$ cat src/rtl/par_to_ser.sv
// Parallel-to-serial converter: accepts a WIDTH-bit word over valid/ready and
// shifts it out one bit per clock with frame markers. Optional parity bit: PAR_TO_SER_PARITY_EN.
module par_to_ser #(
  parameter int WIDTH      = 8,
  parameter bit MSB_FIRST  = 1'b1,
  parameter bit IDLE_LEVEL = 1'b0
) (
  input  logic             clk,
  input  logic             rst,
  input  logic             load_valid,
  output logic             load_ready,
  input  logic [WIDTH-1:0] load_data,
  output logic             ser_out,
  output logic             ser_valid,
  output logic             frame_start,
  output logic             frame_end,
  output logic             busy,
  output logic [1:0]       o_dbg_state
);

  // Handshake: a word transfers on a rising edge where load_valid && load_ready;
  // load_ready depends only on state, load_data is sampled only on that edge.

  localparam int CW = (WIDTH > 1) ? $clog2(WIDTH) : 1;
  localparam logic [CW-1:0] CNT_LAST = CW'(WIDTH - 1);

  localparam logic [1:0] S_IDLE  = 2'd0;
  localparam logic [1:0] S_SHIFT = 2'd1;
`ifdef PAR_TO_SER_PARITY_EN
  localparam logic [1:0] S_PARITY = 2'd2;
`else
  localparam logic [CW-1:0] CNT_PENULT = CW'(WIDTH - 2);
`endif

  logic [1:0]       r_state;
  logic [CW-1:0]    r_cnt;
  logic [WIDTH-1:0] r_sreg;
  logic             r_ser_out;
  logic             r_ser_valid;
  logic             r_frame_start;
  logic             r_frame_end;
`ifdef PAR_TO_SER_PARITY_EN
  logic             r_parity;
`endif

  logic             w_last_bit;
  logic             w_accept;
  logic             w_load_bit;
  logic [WIDTH-1:0] w_load_rest;
  logic             w_next_bit;
  logic [WIDTH-1:0] w_sreg_rest;

  assign w_last_bit  = (r_state == S_SHIFT) && (r_cnt == CNT_LAST);
  assign w_accept    = load_valid & load_ready;

  // The first bit goes straight to ser_out; sreg keeps the rest pre-shifted.
  assign w_load_bit  = MSB_FIRST ? load_data[WIDTH-1] : load_data[0];
  assign w_load_rest = MSB_FIRST ? (load_data << 1) : (load_data >> 1);
  assign w_next_bit  = MSB_FIRST ? r_sreg[WIDTH-1] : r_sreg[0];
  assign w_sreg_rest = MSB_FIRST ? (r_sreg << 1) : (r_sreg >> 1);

  always_comb begin
    load_ready = 1'b0;
`ifdef PAR_TO_SER_PARITY_EN
    load_ready = (r_state == S_IDLE) || (r_state == S_PARITY);
`else
    load_ready = (r_state == S_IDLE) || w_last_bit;
`endif
  end

  always_ff @(posedge clk or posedge rst) begin
    if (rst) begin
      r_state       <= S_IDLE;
      r_cnt         <= '0;
      r_sreg        <= '0;
      r_ser_out     <= IDLE_LEVEL;
      r_ser_valid   <= 1'b0;
      r_frame_start <= 1'b0;
      r_frame_end   <= 1'b0;
`ifdef PAR_TO_SER_PARITY_EN
      r_parity      <= 1'b0;
`endif
    end else if (w_accept) begin
      r_state       <= S_SHIFT;
      r_cnt         <= '0;
      r_sreg        <= w_load_rest;
      r_ser_out     <= w_load_bit;
      r_ser_valid   <= 1'b1;
      r_frame_start <= 1'b1;
      r_frame_end   <= 1'b0;
`ifdef PAR_TO_SER_PARITY_EN
      r_parity      <= ^load_data;
`endif
    end else begin
      case (r_state)
        S_SHIFT: begin
          if (!w_last_bit) begin
            r_cnt         <= r_cnt + CW'(1);
            r_sreg        <= w_sreg_rest;
            r_ser_out     <= w_next_bit;
            r_frame_start <= 1'b0;
`ifdef PAR_TO_SER_PARITY_EN
            r_frame_end   <= 1'b0;
`else
            r_frame_end   <= (r_cnt == CNT_PENULT);
`endif
          end else begin
`ifdef PAR_TO_SER_PARITY_EN
            // Parity bit closes the frame and carries the end marker.
            r_state       <= S_PARITY;
            r_ser_out     <= r_parity;
            r_frame_start <= 1'b0;
            r_frame_end   <= 1'b1;
`else
            r_state       <= S_IDLE;
            r_cnt         <= '0;
            r_ser_out     <= IDLE_LEVEL;
            r_ser_valid   <= 1'b0;
            r_frame_start <= 1'b0;
            r_frame_end   <= 1'b0;
`endif
          end
        end
        default: begin
          r_state       <= S_IDLE;
          r_cnt         <= '0;
          r_ser_out     <= IDLE_LEVEL;
          r_ser_valid   <= 1'b0;
          r_frame_start <= 1'b0;
          r_frame_end   <= 1'b0;
        end
      endcase
    end
  end

  assign ser_out     = r_ser_out;
  assign ser_valid   = r_ser_valid;
  assign frame_start = r_frame_start;
  assign frame_end   = r_frame_end;
  assign busy        = (r_state != S_IDLE);
  assign o_dbg_state = r_state;

endmodule
$ cat config.mk
export PLATFORM = asap7
export DESIGN_NAME = par_to_ser
export DESIGN_NICKNAME = d
export VERILOG_FILES = /design/src/rtl/par_to_ser.sv
export SDC_FILE = /design/constraint.sdc
export NUM_CORES = 1
export LEC_CHECK = 0
export ABC_CLOCK_PERIOD_IN_PS = 360
export BUFFER_PORTS_ARGS = -buffer_cell BUFx2_ASAP7_75t_R
export CAP_MARGIN = 20
export CORE_MARGIN = 1.2
export CORE_UTILIZATION = 35
export CORNER = WC
export DETAILED_ROUTE_END_ITERATION = 6
export PLACE_DENSITY = 0.58
export SLEW_MARGIN = 20
export SYNTH_ARGS = -nofsm -noshare
export SYNTH_HDL_FRONTEND = slang
export SYNTH_SLANG_ARGS = --single-unit
$ cat constraint.sdc
# times in ps, capacitances in fF
create_clock -name clk -period 360 [get_ports clk]
set_input_delay 18 -clock clk [delete_from_list [all_inputs] [get_ports clk]]
set_output_delay 18 -clock clk [all_outputs]
set_load 1 [all_outputs]
==> metrics.md, run 1 <==
| Metric | Value |
|---|---|
| Status | `complete, no violations` |
| Final Wtd Congestion | `0.4546` |
| Reported max-cap violation count | `0` |
| Startpoint of the most critical hold path | `load_data[1]` |
| Number of vias in the routed layout | `663` |
| Number of DRC markers in iteration 0 | `20` |
| Final slew viol count | `0` |
| Synth Warn # | `1` |
| Maximum buffer depth of the clock tree | `2` |
| Critical path data required time | `342 ps` |
| Signed area change from the synthesized netlist to the final layout | `27.40%` |
| Remaining max-slew budget at the tightest pin | `43.48%` |
| Number of vias per cell after detailed routing | `approximately 4.5` |
| Number of synthesized register bits | `14` |
| Total number of H-tree levels | `1` |
| Chip Height | `around 7.9 um` |
| Cell variety after synth | `19` |
| Largest area contributor in the synthesized netlist | `DFFASRHQNx1_ASAP7_75t_R` |
| Cell area power density | `between 10000 and 15000 nW/um^2` |
| Category of cells accounting for the largest share of critical-path delay | `flip-flops` |
| Sequential cell area fraction in the yosys report | `between 40% and 50%` |
| Final period util | `about 93%` |
| CTS tree | `done` |
| Worst-case vdd ir drop | `between 5000 and 6000 uV` |
| Worst clock skew | `3.946 ps` |
| Post-Synthesis Cell Area | `between 10 and 15 um^2` |
| Endpoint, Worst Hold | `r_sreg[2]$_DFFE_PP0P_` |
| CTS-repair resized insts | `0` |
| Layout Cell Area excl Fill | `between 10 and 15 um^2` |
| Fill cell total of the finished layout | `roughly 170` |
| Global-route wire length before repair | `between 200 and 300 um` |
| Arrival time at the worst endpoint | `316 ps` |
| Power Total | `182.0 uW` |
| Boundary pin count | `19` |
| Worst Reg-to-Reg Cells | `4` |
| Total number of placement rows | `19` |
| Type of the most critical hold path | `input port to flip-flop` |
| Insertion delay of the later-clocked pin in the worst-skew pair | `roughly 59 ps` |
| NumNets Final | `between 100 and 150` |
| Instance count of the mapped netlist | `just under 80` |
| Worst-margin pin slew | `180.9 ps` |
| Reg2reg end | `r_sreg[7]$_DFFE_PP0P_` |
| Final Hold Viols | `0` |
| Routed wire length | `roughly 170 um` |
| Startpoint type of the worst setup path | `flip-flop` |
| Period minus WS final | `approximately 330 ps` |
| Die ar. | `roughly 63 um^2` |
| Final antenna-violating net count | `0` |
| Initial Utilization | `roughly two fifths` |
| Aggregate global routing overflow | `0` |
| Endpoint kind of the worst setup timing path | `output port` |
| Half-perimeter wire length of the detailed placement result | `131.5 um` |
| Length of the first detailed-routing pass in iterations | `2` |
| Cell types occupying the most area after synthesis | `DFFASRHQNx1_ASAP7_75t_R 50%, OA21x2_ASAP7_75t_R 6.7%, INVx1_ASAP7_75t_R 6.6%` |
| Setup repair after global routing missed its margin | `no` |
| Num CTS Buffers | `3` |
| Core footprint | `~28 um^2` |
| Worst Hold Path Cells | `3` |
| Vias in the first global route | `682` |
| Combined global-route utilization of all metal layers | `between 3 and 4%` |
| Clock Tree Root | `BUFx2_ASAP7_75t_R` |
| Fraction of layout cells with a size suffix above 1 | `38.53%` |
| Largest stage delay on the critical path | `123 ps` |
| Type of the setup path with the least slack | `flip-flop to output port` |
| Average cell area after synthesis | `~0.14 um^2` |
| Number of buffers and inverters on the critical path | `2` |
| Crit Reg-Reg Startpoint | `r_cnt[2]$_DFF_PP0_` |
| Standard cell area after detailed placement | `around 13 um^2` |
| Residual DRC count | `0` |
| Pin count of the biggest net entering global routing | `18` |
| Sum of negative setup slack | `0 ps` |
| Die X-Extent | `7.914 um` |
| Leakage dissipation | `~0.12 uW` |
| Total area of sequential cells | `5.307 um^2` |
| Critical path's slowest cell | `DFFASRHQNx1_ASAP7_75t_R` |
| Synth top area share | `between 40% and 50%` |
| Port-buffer cells | `17` |
| Clock sink count | `14` |
| Final setup viols | `0` |
| Clock transition at the register clock pins on the worst setup and hold paths after CTS | `between 30 and 40 ps` |
| Cell-by-cell trace of the critical path | `NOR3x2, NOR2x2, INVx5, BUFx2` |
| Async set-or-reset flop fraction in the synthesized netlist | `100.0%` |
| Register-to-Register Setup Slack | `47 ps` |
| Highest net fanout along the worst path | `9` |
| Combined area of the multi-input logic cells | `just under 4 um^2` |
| Antenna cell count | `0` |
| Highest achievable clock rate | `between 2 and 3 GHz` |
| Main flop type after synthesis | `DFFASRHQNx1_ASAP7_75t_R` |
| Mean routed wirelength per cell | `1.156 um` |
tightest hold or removal path: cells and delay by family:
kind	cells	cell delay [ps]
compound gates	2	62
buf+inv	1	23
report_power, final:
group | switching [uW] | leakage [uW] | internal, uW
combinational | 35.1 | 0.0817 | 55.2
sequential | 15.1 | 0.0328 | 59.5
clock | 10.1 | 0.00283 | 6.70
total | 60.4 | 0.117 | 121
synth_stat cells (2+ instances only):
master and instances:
AND2x2_ASAP7_75t_R 3, OA21x2_ASAP7_75t_R 7, OA211x2_ASAP7_75t_R 2, INVx1_ASAP7_75t_R 16, OR3x1_ASAP7_75t_R 7, DFFASRHQNx1_ASAP7_75t_R 14, BUFx2_ASAP7_75t_R 6, NOR2x1_ASAP7_75t_R 6
AO21x1_ASAP7_75t_R 7
how the worst max path moves through the flow:
| stage | from | to | slack, ps | cells after the start |
|---|---|---|---|---|
| 2_1_floorplan | r_cnt[0]$_DFF_PP0_ | r_sreg[1]$_DFFE_PP0P_ | 38 | 5 |
| 3_3_place_gp | r_cnt[0]$_DFF_PP0_ | ser_valid$_DFFE_PP0P_ | 48 | 3 |
| 3_5_place_dp | r_cnt[0]$_DFF_PP0_ | ser_valid$_DFFE_PP0P_ | 44 | 3 |
| 4_1_cts | r_cnt[1]$_DFF_PP0_ | load_ready | 2 | 4 |
| 5_1_grt | r_cnt[2]$_DFF_PP0_ | load_ready | 10 | 4 |
| 6_report | r_cnt[2]$_DFF_PP0_ | load_ready | 26 | 4 |
repair_timing:
item,CTS,global route
setup endpoints to repair,1,1
setup buffers,1,3
hold buffers,1,0
endpoints found under the hold margin,14,0
cell type report:
type | count | share of cell area, %
well taps | 38 | 8.172
inverters | 17 | 5.914
multi-input cells | 38 | 28.49
repair buffers | 22 | 11.83
tie cells | 15 | 4.839
clock buffers | 3 | 1.613
flip-flops and latches | 14 | 39.14
state kept, by name (all words and copies together), names as in the netlist:
signal	cells
ser_out	1
ser_valid	1
frame_end	1
r_sreg	7
frame_start	1
r_cnt	3
per-stage QoR:
stage	setup WS [ps]	cells	hold slack (ps)	util, %
floorplan	38.31	91	34.67	-
global placement	48.12	139	71.27	46.38
detailed placement	43.56	139	73.20	46.38
CTS	1.828	144	13.67	47.68
global route	10.30	147	11.70	48.46
finish	26.23	147	15.22	48.46
kinds of logic (layout without fill, tap and decap cells):
| family | after synthesis | in the layout | share of synthesized area (%) |
|---|---|---|---|
| buffers and inverters | 24 | 42 | 13.01 |
| xor gates and xnor gates | 1 | 1 | 1.507 |
| DFF | 14 | 14 | 49.86 |
| other | 2 | 15 | 0.8219 |
| AOI/OAI and AO/OA | 16 | 16 | 14.66 |
| and+or+nand+nor | 21 | 21 | 20.14 |
layout by cell type (no fill, tap or decap), drive strengths merged:
cell       netlist  final
BUF              7     25
OR2              1      1
TIELO            1      1
DFFASRHQN       14     14
TIEHI            1     14
XOR2             1      1
AO21             7      7
OR3              7      7
OR4              1      1
INV             17     17
AND2             3      3
NAND2            1      1
OA21             7      7
NOR3             1      1
NOR2             7      7
OA211            2      2
routing by layer:
layer,part of all wire [%],up-vias,track usage [%],wire [um]
M1,-,282,-,-
M2,41,342,7.196,69
M3,47,26,7.344,80
M4,7.6,13,2.049,13
M5,4.1,0,2.101,7
M6,0,0,0,0
M7,0,-,0,0
(Power assumes the default switching activity.)
==> run 2, diff against run 1 <==
Settings changed: ABC_CLOCK_PERIOD_IN_PS 360 to 310, BUFFER_PORTS_ARGS -buffer_cell BUFx2_ASAP7_75t_R to -buffer_cell BUFx4_ASAP7_75t_R.
Clock period 360 ps to 310 ps, I/O delays scaled along.
==> metrics.md, run 2 (synthesis results as in run 1) <==
| Metric | Value |
|---|---|
| Status | `complete, no violations` |
| Total number of placement rows | `19` |
| Final slew viol count | `0` |
| Antenna cell count | `0` |
| NumNets Final | `roughly 130` |
| Minimum hold slack | `4.829 ps` |
| Reg2reg end | `r_sreg[2]$_DFFE_PP0P_` |
| Length of the first detailed-routing pass in iterations | `2` |
| Number of buffers and inverters on the critical path | `3` |
| Worst-case vdd ir drop | `roughly 7500 uV` |
| Chip Height | `around 7.9 um` |
| Standard cell area after detailed placement | `roughly 14 um^2` |
| Largest stage delay on the critical path | `110 ps` |
| Final antenna-violating net count | `0` |
| Final setup margin | `14.19 ps` |
| Critical path's slowest cell | `DFFASRHQNx1_ASAP7_75t_R` |
| Worst-margin pin slew | `~190 ps` |
| Clock Tree Root | `BUFx2_ASAP7_75t_R` |
| Core footprint | `around 28 um^2` |
| Aggregate global routing overflow | `0` |
| Critical path data required time | `295 ps` |
| Layout Cell Area excl Fill | `approximately 15 um^2` |
| Clock sink count | `14` |
| Most frequent cells in the layout | `16 x BUFx4_ASAP7_75t_R, 15 x INVx1_ASAP7_75t_R, 14 x DFFASRHQNx1_ASAP7_75t_R, 14 x TIEHIx1_ASAP7_75t_R, 10 x BUFx2_ASAP7_75t_R` |
| Setup repair after global routing missed its margin | `no` |
| Register-to-Register Setup Slack | `around 15 ps` |
| Fill cell total of the finished layout | `162` |
| Highest net fanout along the worst path | `3` |
| Number of DRC markers in iteration 0 | `5` |
| Combined global-route utilization of all metal layers | `~4.0%` |
| Clock transition at the register clock pins on the worst setup and hold paths after CTS | `39 ps` |
| Category of cells accounting for the largest share of critical-path delay | `flip-flops` |
| Sum of negative setup slack | `0 ps` |
| Number of flip-flops under the largest register name | `7` |
| Fraction of layout cells with a size suffix above 1 | `between 40 and 50%` |
| Pin count of the biggest net entering global routing | `18` |
| Vias in the first global route | `approximately 760` |
| Type of the most critical hold path | `input port to async pin` |
| Final setup viols | `0` |
| Cell area power density | `16040 nW/um^2` |
| Highest achievable clock rate | `3.381 GHz` |
| Number of cells after detailed placement | `roughly 140` |
| Final period util | `a little over nine tenths` |
| Type of the setup path with the least slack | `flip-flop to output port` |
| Endpoint kind of the worst setup timing path | `output port` |
| Startpoint type of the worst setup path | `flip-flop` |
| Routed wire length | `around 180 um` |
| Mean routed wirelength per cell | `1.164 um` |
| Arrival time at the worst endpoint | `approximately 280 ps` |
| Remaining max-slew budget at the tightest pin | `approximately two fifths` |
| Num CTS Buffers | `3` |
| Maximum buffer depth of the clock tree | `2` |
| Cell-by-cell trace of the critical path | `BUFx3, NOR2x2, INVx5, BUFx4f` |
| Worst Reg-to-Reg Cells | `4` |
| Die ar. | `between 60 and 70 um^2` |
| DP Worst Slack | `about 18 ps` |
| Insertion delay of the later-clocked pin in the worst-skew pair | `about 60 ps` |
| Initial Utilization | `between 30% and 40%` |
| Final std cells w/o fill | `between 150 and 200` |
| Final Wtd Congestion | `approximately 0.45` |
| Period minus WS final | `295.8 ps` |
| CTS tree | `done` |
| Port-buffer cells | `17` |
| Leading cell type in the layout, fill and taps excluded | `BUFx4_ASAP7_75t_R` |
| Global-route wire length before repair | `307 um` |
| Worst clock skew | `4.807 ps` |
| Top register by number of flip-flops | `r_sreg` |
| Boundary pin count | `19` |
| Leading registers by flop count | `r_sreg: 7 flops, r_cnt: 3 flops` |
| Final Hold Viols | `0` |
| Signed area change from the synthesized netlist to the final layout | `37.54%` |
| Residual DRC count | `0` |
| Half-perimeter wire length of the detailed placement result | `136 um` |
| Crit Reg-Reg Startpoint | `ser_valid$_DFFE_PP0P_` |
| Leakage dissipation | `between 0.1 and 0.15 uW` |
| Number of vias per cell after detailed routing | `between 4 and 5` |
| Total number of H-tree levels | `1` |
| Number of vias in the routed layout | `roughly 720` |
| Reported max-cap violation count | `0` |
| Number of hold buffers added after cts | `0` |
| Die X-Extent | `roughly 7.9 um` |
==> run 2: changes by cell type in the layout (fill, tap and decap cells not counted) <==
cell and change:
BUFx4_ASAP7_75t_R +16, BUFx2_ASAP7_75t_R -15, BUFx3_ASAP7_75t_R +1, BUFx4f_ASAP7_75t_R +1
BUFx6f_ASAP7_75t_R +1, BUFx8_ASAP7_75t_R +1, INVx1_ASAP7_75t_R -1, INVx2_ASAP7_75t_R +1
==> run 2: per-layer routing <==
metal  share of wire [%]  GRT usage (%)  wire (um)  vias up
M1                     -              -          -      291
M7                     0              0          0        -
M6                     0              0          0        0
M3                    47          7.396         83       31
M4                   7.3          1.708         13       16
M5                   6.2          2.451         11        0
M2                    38          7.980         68      379
==> run 2: repair_timing <==
action / 4_1_cts / 5_1_grt
setup endpoints to repair: 4 / 4
resized for setup: 1 / 1
setup buffers: 4 / 1
==> run 2: stage by stage <==
stage	utilization [%]	power (uW)
3_3_place_gp	49.45	199.2
2_1_floorplan	-	173.2
3_5_place_dp	49.45	199.5
6_report	52.32	234.9
4_1_cts	52.01	234.7
5_1_grt	52.32	246.4
==> run 2: how the worst max path moves through the flow <==
| stage | startpoint | to | depth (start not counted) |
|---|---|---|---|
| final | ser_valid$_DFFE_PP0P_ | load_ready | 4 |
| after global routing | ser_valid$_DFFE_PP0P_ | load_ready | 4 |
| after CTS | ser_valid$_DFFE_PP0P_ | busy | 3 |
| after detailed placement | r_cnt[2]$_DFF_PP0_ | ser_out$_DFF_PP0_ | 4 |
| after global placement | r_cnt[2]$_DFF_PP0_ | ser_out$_DFF_PP0_ | 4 |
| after floorplan | r_cnt[0]$_DFF_PP0_ | r_sreg[1]$_DFFE_PP0P_ | 5 |
==> run 2: layout make-up <==
cell class	count	area, um^2	area share [%]
Tap cell	38	1.108	7.570
Tie cell	15	0.6561	4.482
Clock buffer	4	0.3937	2.689
Inverter	17	0.8165	5.578
Timing Repair Buffer	26	2.493	17.03
Multi-Input combinational cell	38	3.864	26.39
Sequential cell	14	5.307	36.26
==> run 2: power by group <==
part	switching (uW)	internal [uW]	total, uW
registers	14.1	69.0	83.1
clock network	13.1	16.2	29.3
logic	46.5	75.8	122
